--- src/rtl/vcb_pkg.sv ---
// Shared types and constants for the VCB cascadable counter family.
package vcb_pkg;

    typedef enum logic {VCB_RUN, VCB_HOLD} vcb_state_t;

    localparam int unsigned VCB_RST_Q = 0;

endpackage

--- src/rtl/vcb_mod_step.sv ---
// Combinational next-value logic for one programmable-modulus counter step.
module vcb_mod_step #(
    parameter int unsigned WIDTH = 8
) (
    input  logic [WIDTH-1:0] q,
    input  logic             up,
    input  logic             sat,
    input  logic [WIDTH-1:0] mod_max,
    output logic [WIDTH-1:0] q_next,
    output logic             is_tc,
    output logic             is_wrap
);

    always_comb begin
        q_next  = q;
        is_wrap = 1'b0;
        // Counting up, anything at or above mod_max is terminal (covers loads past the modulus).
        is_tc   = up ? (q >= mod_max) : (q == '0);
        if (up) begin
            if (!is_tc) begin
                q_next = q + WIDTH'(1);
            end else if (sat) begin
                q_next = mod_max;
            end else begin
                q_next  = '0;
                is_wrap = 1'b1;
            end
        end else begin
            if (!is_tc) begin
                q_next = q - WIDTH'(1);
            end else if (sat) begin
                q_next = '0;
            end else begin
                q_next  = mod_max;
                is_wrap = 1'b1;
            end
        end
    end

endmodule

--- src/rtl/vcb_mod_cled.sv ---
// Loadable up/down counter with programmable modulus, wrap/saturate, one-shot HOLD and cascade.
// Optional compare-match pulse output when VCB_MATCH_EN is defined.
module vcb_mod_cled
    import vcb_pkg::*;
#(
    parameter int unsigned WIDTH        = 8,
    parameter bit          ONE_SHOT_DEF = 1'b0
) (
    input  logic             clk,
    input  logic             clr,
    input  logic             ce,
    input  logic             up,
    input  logic             l,
    input  logic [WIDTH-1:0] di,
    input  logic [WIDTH-1:0] mod_max,
    input  logic             sat,
    input  logic             one_shot,
    output logic [WIDTH-1:0] q,
    output logic             tc,
    output logic             ceo,
    output logic             wrap,
`ifdef VCB_MATCH_EN
    input  logic [WIDTH-1:0] cmp,
    output logic             match,
`endif
    output logic             done
);

    vcb_state_t       state_q, state_d;
    logic [WIDTH-1:0] q_q, q_d;
    logic             wrap_q, wrap_d;

    logic [WIDTH-1:0] step_q_next;
    logic             step_tc;
    logic             step_wrap;
    logic             step_en;

    // The one_shot port always decides; the default is documentation for integrators only.
    logic unused_one_shot_def;
    assign unused_one_shot_def = ONE_SHOT_DEF;

    vcb_mod_step #(
        .WIDTH (WIDTH)
    ) u_step (
        .q       (q_q),
        .up      (up),
        .sat     (sat),
        .mod_max (mod_max),
        .q_next  (step_q_next),
        .is_tc   (step_tc),
        .is_wrap (step_wrap)
    );

    assign step_en = ce & ~l & (state_q == VCB_RUN);

    always_comb begin
        q_d     = q_q;
        state_d = state_q;
        wrap_d  = 1'b0;
        if (l) begin
            q_d     = di;
            state_d = VCB_RUN;
        end else if (step_en) begin
            q_d    = step_q_next;
            wrap_d = step_wrap;
            if (step_tc && one_shot) begin
                state_d = VCB_HOLD;
            end
        end
    end

    always_ff @(posedge clk or posedge clr) begin
        if (clr) begin
            q_q     <= WIDTH'(VCB_RST_Q);
            state_q <= VCB_RUN;
            wrap_q  <= 1'b0;
        end else begin
            q_q     <= q_d;
            state_q <= state_d;
            wrap_q  <= wrap_d;
        end
    end

`ifdef VCB_MATCH_EN
    logic match_q, match_d;

    // Pulse only on arrival at cmp, not while q sits on it.
    assign match_d = (l | step_en) & (q_d == cmp) & (q_q != cmp);

    always_ff @(posedge clk or posedge clr) begin
        if (clr) begin
            match_q <= 1'b0;
        end else begin
            match_q <= match_d;
        end
    end

    assign match = match_q;
`endif

    assign q    = q_q;
    assign tc   = step_tc;
    assign ceo  = ce & step_tc & (state_q == VCB_RUN);
    assign wrap = wrap_q;
    assign done = (state_q == VCB_HOLD);

endmodule

--- config.mk ---
export PLATFORM = asap7
export DESIGN_NAME = vcb_mod_cled
export DESIGN_NICKNAME = d
export VERILOG_FILES = /design/src/rtl/vcb_pkg.sv /design/src/rtl/vcb_mod_step.sv /design/src/rtl/vcb_mod_cled.sv
export SDC_FILE = /design/constraint.sdc
export NUM_CORES = 1
export LEC_CHECK = 0
export ABC_AREA = 1
export BUFFER_PORTS_ARGS = -buffer_cell BUFx2_ASAP7_75t_R
export CELL_PAD_IN_SITES_DETAIL_PLACEMENT = 0
export CELL_PAD_IN_SITES_GLOBAL_PLACEMENT = 1
export CORE_MARGIN = 1.2
export CORE_UTILIZATION = 39
export CORNER = BC
export CTS_CLUSTER_SIZE = 12
export DETAILED_ROUTE_END_ITERATION = 16
export GPL_TIMING_DRIVEN = 0
export PLACE_DENSITY = 0.87
export SYNTH_ARGS = -nofsm -noshare
export SYNTH_HDL_FRONTEND = slang
export SYNTH_SLANG_ARGS = --single-unit
export TNS_END_PERCENT = 5
--- constraint.sdc ---
# times in ps, capacitances in fF
create_clock -name clk -period 210 [get_ports clk]
set_input_delay 42 -clock clk [delete_from_list [all_inputs] [get_ports clk]]
set_output_delay 42 -clock clk [all_outputs]
set_load 1 [all_outputs]
After elaboration in Yosys (flattened, before gate mapping)
Cells that the tools add are included.
{"block": "word_totals", "register_bits": 10, "out_inout_bits": 12, "word_cells": 32}
{"block": "classes", "addsub": 2, "magnitude_cmp": 1, "mux": 15, "n_bitwise": 6, "reduce_logical": 5}
{"operator": "2-to-1 mux 8 bit", "count": 7}
{"operator": "adder 8 x 1 -> 8 bit, second input constant", "count": 1}
{"operator": "greater-or-equal comparator 8 bit", "count": 1}
{"operator": "logical NOT 8 bit", "count": 1}
{"operator": "2-to-1 mux 1 bit", "count": 8}
{"operator": "subtractor 8 x 1 -> 8 bit, second input constant", "count": 1}
{"operator": "AND 1 bit", "count": 4}
{"operator": "nonzero test 2 bit", "count": 2}
{"operator": "inverter 1 bit", "count": 2}
{"operator": "AND reduction 2 bit", "count": 1}
{"operator": "logical AND 1 bit", "count": 1}

Logic depth before layout (Yosys ltp)
Gate-level depths: netlist of the first run.
{"block": "logic_depth", "depth_word": 6, "mapped_depth": 13, "ltp_nobuf": 11}

Cells and area by module
A second synthesis of the first run with hierarchy kept.
{"block": "hier_totals", "hier_cells": 242, "hier_area_um2": 28.300}
{"module": "vcb_mod_step", "instances": 1, "cells_each": 156, "area_each_um2": 18.210, "seq_area_each_um2": 0.000}
{"module": "vcb_mod_cled", "instances": 1, "cells_each": 86, "area_each_um2": 10.089, "seq_area_each_um2": 3.791}

Worst setup path before layout of the first run
Ideal clock, no wire load.
{"block": "synth_timing", "path_kind": "reg2out", "start": "register q_q[7], in the netlist q[7]", "end": "output port ceo", "t_arrival_ps": 178.6, "slack_ps": -10.6, "path_stages_with_launch": 8, "path_cell_list": "DFFASRHQNx1 -> XNOR2x2 -> NOR2x2 -> NAND2x1 -> OAI21x1 -> BUFx6f -> AND2x4 -> AND3x2"}
{"block": "synth_via", "elab_chain_cells": 4, "elab_cells_between_ends": 5, "cone_classes": "order compare (1); mux (1); bitwise (2); reduce/logical (1)"}
{"item": "start: declaration", "line": "vcb_mod_cled.sv:30", "text": "logic [WIDTH-1:0] q_q, q_d;"}
{"item": "start signal: assignment", "line": "vcb_mod_cled.sv:74", "text": "q_q <= WIDTH'(VCB_RST_Q);"}
{"item": "start signal: assignment", "line": "vcb_mod_cled.sv:78", "text": "q_q <= q_d;"}
{"item": "greater-or-equal comparator 8 bit or logical NOT 8 bit (tied branches)", "line": "vcb_mod_step.sv:18", "text": "is_tc = up ? (q >= mod_max) : (q == '0);"}
{"item": "2-to-1 mux 1 bit *", "line": "vcb_mod_step.sv:18"}
{"item": "AND 1 bit * (2 in a row)", "line": "vcb_mod_cled.sv:103", "text": "assign ceo = ce & step_tc & (state_q == VCB_RUN);"}
{"item": "end: declaration", "line": "vcb_mod_cled.sv:20", "text": "output logic ceo,"}
Every way passes the cells marked *; elsewhere a longest branch is shown, timed or not.

Worst setup path after layout of the first run
Ends and elaborated chain as after synthesis.

==> flow_summary.json, run 1 <==
{
  "cp-start-kind": "flip-flop",
  "routed_via_density": 5.78,
  "p_int_mw": 0.247,
  "grt_usage": 0.0598,
  "finalCriticalPeriod_ps": 256,
  "fin_crit_sh": 1.22,
  "synth_area_leaders": "DFFASRHQNx1 17%, NAND2x1 15%, OAI21x1 12%",
  "grt_start_max_net_pins": 11,
  "vias": 1746,
  "grt_pass1_wl_microns": 764,
  "wl_per_cell_microns": 1.58,
  "dieArea_sq_um": 101,
  "critPathCaptureType": "output pin",
  "highest-signal-layer": "M5",
  "start_util": 0.412,
  "core_sq_um": 55.1,
  "htree_levels": 1,
  "max_freq_mhz": 3910,
  "fin_skew_ps": 2.17,
  "ys_ff_latch": 10,
  "grt_pass1_vias": 1653,
  "path_class": "reg2out",
  "die_x_microns": 10.0,
  "ant_nets": 0,
  "ctsLongestPathBuffers": 2,
  "cp_common_cell": "BUFx6f",
  "insertedDiodeCount": 0,
  "ir_drop_mv": 2.80,
  "dp_hpwl_microns": 381,
  "synthTopCellsByCount": "39 x NAND2x1, 23 x OAI21x1, 17 x INVx1, 17 x NOR2x1, 13 x AOI21x1",
  "cp.buffers_inverters": 2,
  "wl_m3_microns": 230,
  "cpPeakStageDelay_ps": 55,
  "seqPwrFrac": 0.169,
  "area_growth_pct": 26.3,
  "clk_latency_ps": 31,
  "cp_max_fo": 4,
  "hold_class": "in2reg",
  "drv_cap": 0,
  "synth_area_per_cell_sq_um": 0.117,
  "tns_ps": -179,
  "fin_nets": 272,
  "finalMaxSlewViolations": 0,
  "cts_tree": "done",
  "status": "complete, but fails checks",
  "setup_viol": 10,
  "tightest_slew_ps": 66.1,
  "synth_async_sr_flop_share": 1.00,
  "dr_wl_m4_microns": 36,
  "p_sw_frac": 0.438,
  "finalHoldViolCount": 0,
  "cpMaxStageDelayCell": "DFFASRHQNx1",
  "routed_wl_microns": 476,
  "pwr-share-comb": 0.666,
  "overflow": 0,
  "cts_buffers": 3,
  "critPathTopFamily": "flip-flops",
  "hold_slack_ps": 20.5,
  "worstPathCellList": "XNOR2x2 > NOR2x2 > NAND2x1 > OAI21x1 > BUFx6f > AND2x4 > AND3x4 > BUFx6f",
  "drt_iter0_markers": 14,
  "powerDensity_nw_per_um2": 15300,
  "relSlewSlack": 0.794,
  "clockRootBuffer": "BUFx2",
  "leakagePower_nw": 17.0,
  "dominantRegCellSynth": "DFFASRHQNx1",
  "gp_congestion": 0.512,
  "violations": "negative setup slack",
  "syn_inst": 194,
  "synth_top_area_frac": 0.167,
  "cp.arrival_ps": 214,
  "fin_ws_ps": -45.6,
  "synth_cell_types": 28,
  "yosysSeqAreaShare": 0.167,
  "grt_setup_unrepaired": "true",
  "final_util": 0.521,
  "die_h_microns": 10.0,
  "io_buffers": 32,
  "dr.pass1.iters": 2,
  "clock_sinks": 10,
  "netSwitchingPower_mw": 0.192,
  "drc": 0,
  "m2_length_microns": 190,
  "io_pins": 35,
  "rows": 27,
  "synth_most_common_cell": "NAND2x1",
  "synth_warnings": 1,
  "fillers": 320,
  "crit_required_ps": 168,
  "syn_area_sq_um": 22.7,
  "power.share.clock": 0.164,
  "layout-drive-gt1-share": 0.431,
  "yosysTopAreaCell": "DFFASRHQNx1",
  "clkSlewWorstSetupHoldPaths_ps": 19
}
==> power by group through the flow <==
| stage | Combinational (mW) | Clock (mW) | Sequential (mW) |
|---|---|---|---|
| floorplan | 0.233 | 0 | 0.0757 |
| finish | 0.293 | 0.0722 | 0.0744 |
| global placement | 0.274 | 0 | 0.0760 |
| CTS | 0.287 | 0.0716 | 0.0745 |
| global route | 0.306 | 0.0744 | 0.0748 |
| detailed placement | 0.275 | 0 | 0.0762 |
==> area by class of cell <==
type	instances	area, sq um	share of cell area
Inverter	20	0.919	0.0320
Sequential cell	10	3.79	0.132
Buffer	14	1.78	0.0620
Clock buffer	4	0.394	0.0137
Tie cell	10	0.437	0.0152
Multi-Input combinational cell	149	16.5	0.576
Timing Repair Buffer	41	3.27	0.114
Tap cell	54	1.57	0.0549
==> final timing paths <==
check	from	depth (start not counted)	to	slack (ps)
setup / recovery	q[7]	8	ceo	-46
hold / removal	l	2	done	20
setup reg to reg	q[1]	13	q[7]	-23
hold reg to reg	done	1	done	46
max in group asynchronous	clr	2	q[1]	175
min in group asynchronous	clr	2	q[7]	23
==> registers in the layout, summed over array words and instances (netlist names) <==
name	count
q	8
done	1
wrap	1
==> stage by stage <==
stage | worst slack, ps | area, sq um | cells | total power, mW
4_1_cts | -45.5 | 28.2 | 299 | 0.433
6_report | -45.6 | 28.7 | 302 | 0.440
3_3_place_gp | -30.5 | 27.2 | 289 | 0.350
5_1_grt | -54.2 | 28.7 | 302 | 0.455
3_5_place_dp | -30.7 | 27.2 | 289 | 0.351
2_1_floorplan | -7.46 | 23.3 | 203 | 0.309
==> timing repair <==
action	CTS	global route
hold buffers	0	0
setup buffers	6	3
gates resized for setup	5	2
gates cloned	0	0
pin swaps	6	4
endpoints found under the setup margin	12	10
==> layer usage <==
metal  global-route usage  up-vias
M5                 0.0185        0
M3                  0.121       71
M2                  0.130      951
M1                      -      704
M6                      0        0
M4                 0.0199       20
M7                      0        -
==> logic make-up (layout without fill, tap and decap cells) <==
group,count (synthesis),after routing,synth area share
simple gates,79,79,0.335
buf+inv,34,79,0.119
flops,10,10,0.167
other cells,1,10,0.00193
compound gates,57,57,0.284
xor+xnor,13,13,0.0937
==> cells in the final DEF (no fill, tap or decap), types with 4 or more instances in the layout <==
cell type	netlist	layout
AND2x2	11	11
AO21x1	5	5
AOI21x1	13	13
AOI22x1	4	4
BUFx2	4	37
BUFx3	1	10
BUFx6f	7	9
DFFASRHQNx1	10	10
INVx1	17	17
NAND2x1	39	38
NAND2x2	3	4
NOR2x1	17	16
NOR2x2	3	4
OA21x2	11	11
OAI21x1	23	23
TIEHIx1	1	10
XOR2x2	9	9
No activity file was read; power rests on OpenSTA's default activity.
==> inputs of run 2 (changes only) <==
CORE_UTILIZATION = 45   (was 39)
PLACE_DENSITY = 0.92   (was 0.87)
SYNTH_HIERARCHICAL = 1   (was not set)
SYNTH_MINIMUM_KEEP_SIZE = 0   (was not set)
clock period = 250 ps   (was 210 ps; I/O delays follow)
==> flow_summary.json, run 2 <==
{
  "dr.pass1.iters": 2,
  "busiest_layer": "M2",
  "die_x_microns": 10.3,
  "yosysSeqAreaShare": 0.134,
  "grt_pass1_vias": 1944,
  "ys_ff_latch": 10,
  "cpMaxStageDelayCell": "DFFASRHQNx1",
  "routed_via_density": 5.56,
  "seq_area_sq_um": 3.79,
  "fin_ws_ps": -16.3,
  "synth_area_leaders": "NAND2x1 16%, DFFASRHQNx1 13%, OAI21x1 9.9%",
  "regToRegStartpoint": "q[3]",
  "cp_max_fo": 5,
  "leakagePower_nw": 20.7,
  "tightest_slew_ps": 70.2,
  "fillers": 350,
  "synth_async_sr_flop_share": 1.00,
  "area_growth_pct": 24.6,
  "cpPeakStageDelay_ps": 57,
  "multi_input_area_sq_um": 20.3,
  "drc": 0,
  "use_m3": 0.130,
  "finalMaxSlewViolations": 0,
  "setup_viol": 9,
  "hold_class": "in2async",
  "layout-drive-gt1-share": 0.414,
  "synthTopCellsByCount": "51 x NAND2x1, 34 x INVx1, 24 x OAI21x1",
  "final_cell_mix": "49 x NAND2x1, 36 x BUFx2, 28 x INVx1",
  "synth_warnings": 33,
  "drv_cap": 0,
  "synth_area_per_cell_sq_um": 0.117,
  "path_class": "reg2out",
  "fin_crit_sh": 1.07,
  "powerDensity_nw_per_um2": 13100,
  "power_mw": 0.461,
  "violations": "negative setup slack",
  "dp_slack_ps": -19.3,
  "m2_usage": 0.132,
  "overflow": 0,
  "wl_per_cell_microns": 1.48,
  "grt_usage": 0.0627,
  "synth_most_common_cell": "NAND2x1",
  "syn_area_sq_um": 28.3,
  "cts_tree": "done",
  "drt_iter0_markers": 6,
  "crit_required_ps": 200,
  "grt_start_max_net_pins": 11,
  "use_m4": 0.0205,
  "clk_latency_ps": 30,
  "status": "complete, but fails checks",
  "worstPathCellList": "INVx8 > XOR2x2 > NOR2x1 > NAND2x1 > AOI21x1 > NOR2x2 > NOR2x2 > AND3x1 > BUFx3",
  "synth_cell_types": 32,
  "final_util": 0.591,
  "finalCriticalPeriod_ps": 266,
  "max_freq_mhz": 3760,
  "final_common_cell": "NAND2x1",
  "start_util": 0.475,
  "insertedDiodeCount": 0,
  "critPathTopFamily": "simple AND/OR/NAND/NOR gates",
  "critPathCaptureType": "output pin",
  "vias": 2029,
  "startpoint": "q[7]",
  "cp.arrival_ps": 216,
  "clkSlewWorstSetupHoldPaths_ps": 15,
  "finalHoldViolCount": 0,
  "ir_drop_mv": 1.93,
  "clockRootBuffer": "BUFx2",
  "io_buffers": 32,
  "dieArea_sq_um": 107,
  "dominantRegCellSynth": "DFFASRHQNx1",
  "grt_pass1_wl_microns": 898,
  "cts_buffers": 3,
  "ctsLongestPathBuffers": 2,
  "core_sq_um": 59.6,
  "synth_top_area_frac": 0.158,
  "rows": 28,
  "clock_sinks": 10,
  "cp-start-kind": "flip-flop",
  "cp.buffers_inverters": 2,
  "io_pins": 35,
  "fin_nets": 333,
  "fin_skew_ps": 2.11,
  "cp_common_cell": "NOR2x2",
  "yosysTopAreaCell": "NAND2x1",
  "gp_congestion": 0.553,
  "htree_levels": 1,
  "largest_reg_flops": 8,
  "routed_wl_microns": 540,
  "ant_nets": 0,
  "relSlewSlack": 0.781,
  "dp_hpwl_microns": 425,
  "grt_setup_unrepaired": "true",
  "syn_inst": 242,
  "die_h_microns": 10.3
}
==> run 2: changes by cell type after synthesis, sizes merged, moves of 2 or more <==
| cell | before | now |
|---|---|---|
| XOR2 | 9 | 12 |
| NOR3 | 0 | 7 |
| AND2 | 12 | 5 |
| NAND2 | 42 | 55 |
| OA21 | 11 | 3 |
| INV | 20 | 45 |
| NOR2 | 20 | 28 |
| NAND3 | 2 | 6 |
| AO31 | 0 | 2 |
| OAI22 | 0 | 2 |
| XNOR2 | 4 | 2 |
==> run 2: logic make-up (layout without fill, tap and decap cells) <==
logic type             count (synthesis)  count (layout)  share of synthesized area
buffers and inverters                 58             116                      0.152
AND/OR/NAND/NOR                      104             104                      0.399
other                                  1              10                    0.00155
flip-flops                            10              10                      0.134
XOR/XNOR                              14              14                     0.0804
AO/OA/AOI/OAI                         55              55                      0.233
==> run 2: worst register-to-register path, stage by stage, from the launching register on <==
cell,delay [ps]
DFFASRHQNx1,57
INVx8,12
INVx3,14
NAND3x2,23
NOR2x2,14
NAND3x2,14
OAI21x1,23
NAND2x2,29
AOI21x1,14
OAI21x1,10
INVx1,8
NAND2x1,9
NAND2x1,9
OAI21x1,9
==> run 2: metal layers <==
metal | part of all wire | wire length [microns]
M3 | 0.50 | 271
M5 | 0.037 | 20
M6 | 0 | 0
M2 | 0.37 | 198
M7 | 0 | 0
M4 | 0.091 | 49
==> run 2: path summary, 6_finish.rpt <==
path / cells past startpoint / end / slack [ps]
hold reg to reg: 1 / done / 50
setup reg to reg: 13 / q[5] / -10
setup / recovery: 9 / ceo / -16
min in group clk: 2 / wrap / 36
max in group asynchronous: 2 / wrap / 206
hold / removal: 2 / q[5] / 32
==> run 2: area by class of cell <==
cell class | instances | area share
multi-input cells | 173 | 0.575
tie cells | 10 | 0.0124
flip-flops and latches | 10 | 0.108
repair buffers | 55 | 0.124
inverters | 45 | 0.0773
plain buffers | 12 | 0.0463
clock buffers | 4 | 0.0112
well taps | 56 | 0.0463
==> run 2: power breakdown <==
part	switching [mW]	internal (mW)
registers	0.00789	0.0585
logic	0.190	0.149
clock network	0.0227	0.0339
total	0.220	0.241
==> run 2: timing repair <==
item	4_1_cts	5_1_grt
setup endpoints to repair	10	10
pin swaps	17	11
gates cloned	0	0
resized for setup	8	3
setup buffers	13	10
hold buffers	0	0
==> run 2: through the flow <==
stage	area (sq um)	hold WS (ps)	TNS, ps	instances
detailed placement	32.7	50.1	-144	339
floorplan	28.8	46.4	-0.0130	251
CTS	34.3	32.4	-99.8	355
global route	35.3	31.6	-168	365
global placement	32.7	49.3	-131	339
finish	35.3	31.6	-76.9	365
==> inputs of run 3 (changes only) <==
==> constraint.sdc (replaced) <==
# times in ps, capacitances in fF
create_clock -name clk -period 250 [get_ports clk]
set_input_delay 12.5 -clock clk [delete_from_list [all_inputs] [get_ports clk]]
set_output_delay 12.5 -clock clk [all_outputs]
set_load 1 [all_outputs]
==> flow_summary.json, run 3 (synthesis results as in run 2) <==
{
  "status": "complete, but fails checks",
  "violations": "negative setup slack",
  "die_x_microns": 10.3,
  "io_pins": 35,
  "pwr-share-comb": 0.741,
  "gp_congestion": 0.553,
  "area_growth_pct": 28.0,
  "seq_area_sq_um": 3.79,
  "ant_nets": 0,
  "drc": 0,
  "hold_depth": 5,
  "wl_per_cell_microns": 1.49,
  "clk_latency_ps": 30,
  "drv_cap": 0,
  "multi_input_area_sq_um": 20.3,
  "tightest_slew_ps": 70.0,
  "clock_sinks": 10,
  "routed_via_density": 5.61,
  "p_sw_frac": 0.473,
  "r2r_setup_slack_ps": -2,
  "regToRegStartpoint": "q[7]",
  "grt_usage": 0.0642,
  "finalMaxSlewViolations": 0,
  "fin_nets": 342,
  "cp.arrival_ps": 269,
  "start_util": 0.475,
  "cpMaxStageDelayCell": "DFFASRHQNx1",
  "hold_class": "in2reg",
  "dr.pass1.iters": 2,
  "layout-drive-gt1-share": 0.431,
  "cp-start-kind": "flip-flop",
  "fin_ws_ps": -2.05,
  "hp-start": "di[7]",
  "whs_endpoint": "q[7]",
  "drt_iter0_markers": 5,
  "place_area_sq_um": 32.7,
  "powerDensity_nw_per_um2": 13100,
  "seqPwrFrac": 0.140,
  "dp_hpwl_microns": 425,
  "dieArea_sq_um": 107,
  "max_freq_mhz": 3970,
  "fin_area_sq_um": 36.2,
  "worstPathCellList": "INVx8 > XOR2x2 > NOR2x1 > NAND2x1 > AOI21x1 > NOR2x2 > NOR2x2 > NOR2x1 > NOR2x1 > NOR2x2 > INVx2 > NAND2x1 > NAND2x1 > OAI21x1",
  "final_cell_mix": "50 x NAND2x1, 39 x BUFx2, 26 x BUFx3, 26 x INVx1, 24 x OAI21x1",
  "cts_buffers": 3,
  "netSwitchingPower_mw": 0.224,
  "core_sq_um": 59.6,
  "ir_drop_mv": 1.85,
  "fin_crit_sh": 1.01,
  "grt_start_max_net_pins": 11,
  "cp_max_fo": 5,
  "clockRootBuffer": "BUFx2",
  "routed_wl_microns": 558,
  "reg2reg_depth": 14,
  "vias": 2099,
  "crit_required_ps": 267,
  "critPathCaptureType": "flip-flop",
  "timing.rr.end": "q[2]",
  "finalHoldViolCount": 0,
  "final_common_cell": "NAND2x1",
  "insertedDiodeCount": 0,
  "ctsLongestPathBuffers": 2,
  "cts_tree": "done",
  "io_buffers": 32,
  "fin_skew_ps": 1.91,
  "clkSlewWorstSetupHoldPaths_ps": 15,
  "finalCriticalPeriod_ps": 252,
  "fillers": 351,
  "tns_ps": -3.96,
  "grt_pass1_vias": 1979,
  "power.share.clock": 0.119,
  "dp_slack_ps": -19.3,
  "overflow": 0,
  "relSlewSlack": 0.781,
  "p_int_mw": 0.250,
  "largest_reg_flops": 8,
  "leakagePower_nw": 21.5,
  "grt_setup_unrepaired": "true",
  "die_h_microns": 10.3,
  "grt_pass1_wl_microns": 915,
  "setup_viol": 3,
  "cpPeakStageDelay_ps": 57,
  "path_class": "reg2reg",
  "htree_levels": 1,
  "rows": 28
}
run 3: cell count changes in the layout (fill, tap and decap cells not counted), sizes merged:
| cell | delta |
|---|---|
| BUF | +8 |
| NOR2 | +1 |
run 3: how the worst max path moves through the flow:
| stage | start | endpoint | cells past startpoint |
|---|---|---|---|
| floorplan | q[7] | q[4] | 14 |
| global placement | q[3] | q[7] | 12 |
| detailed placement | q[3] | q[7] | 12 |
| CTS | q[4] | q[7] | 14 |
| global route | q[7] | q[2] | 14 |
| finish | q[7] | q[2] | 14 |
run 3: area by class of cell:
cell class | count | area share
inverter | 45 | 0.0765
multi-input combinational | 174 | 0.561
timing repair buffer | 63 | 0.145
clock buffer | 4 | 0.0109
sequential | 10 | 0.105
tie | 10 | 0.0121
buffer | 12 | 0.0451
tap | 56 | 0.0451
run 3: metrics by stage:
stage,utilization,total power [mW],instances,hold WS (ps)
after floorplan,-,0.333,251,10.6
after global placement,0.549,0.371,339,26.2
after detailed placement,0.549,0.373,339,27.3
after CTS,0.587,0.455,361,0.296
after global routing,0.608,0.492,374,5.77
final,0.608,0.474,374,5.62
run 3: worst max-delay path: cells and delay by family, from the launching register on:
family / cells / cell delay [ps]
simple gates: 9 / 110
compound gates: 2 / 22
flops: 1 / 57
buf+inv: 2 / 18
xor+xnor: 1 / 27
run 3: layer usage:
layer  global-route usage  vias up  wire [microns]
M7                      0        -               0
M6                      0        0               0
M5                 0.0235        0              25
M4                 0.0208       21              51
M3                  0.130       97             272
M2                  0.136     1100             208
M1                      -      881               -
run 3: what timing repair did:
item,CTS,global route
setup endpoints to repair,10,9
pin swaps,13,18
setup buffers,15,12
endpoints found under the hold margin,11,1
cloned,2,0
hold buffers,2,1
gates resized for setup,10,6
run 3: power groups by stage:
stage,registers (mW),clock network [mW],logic [mW]
final,0.0664,0.0566,0.351
after CTS,0.0662,0.0570,0.332
after global routing,0.0667,0.0601,0.365
after detailed placement,0.0665,0,0.306
after global placement,0.0662,0,0.305
after floorplan,0.0661,0,0.267
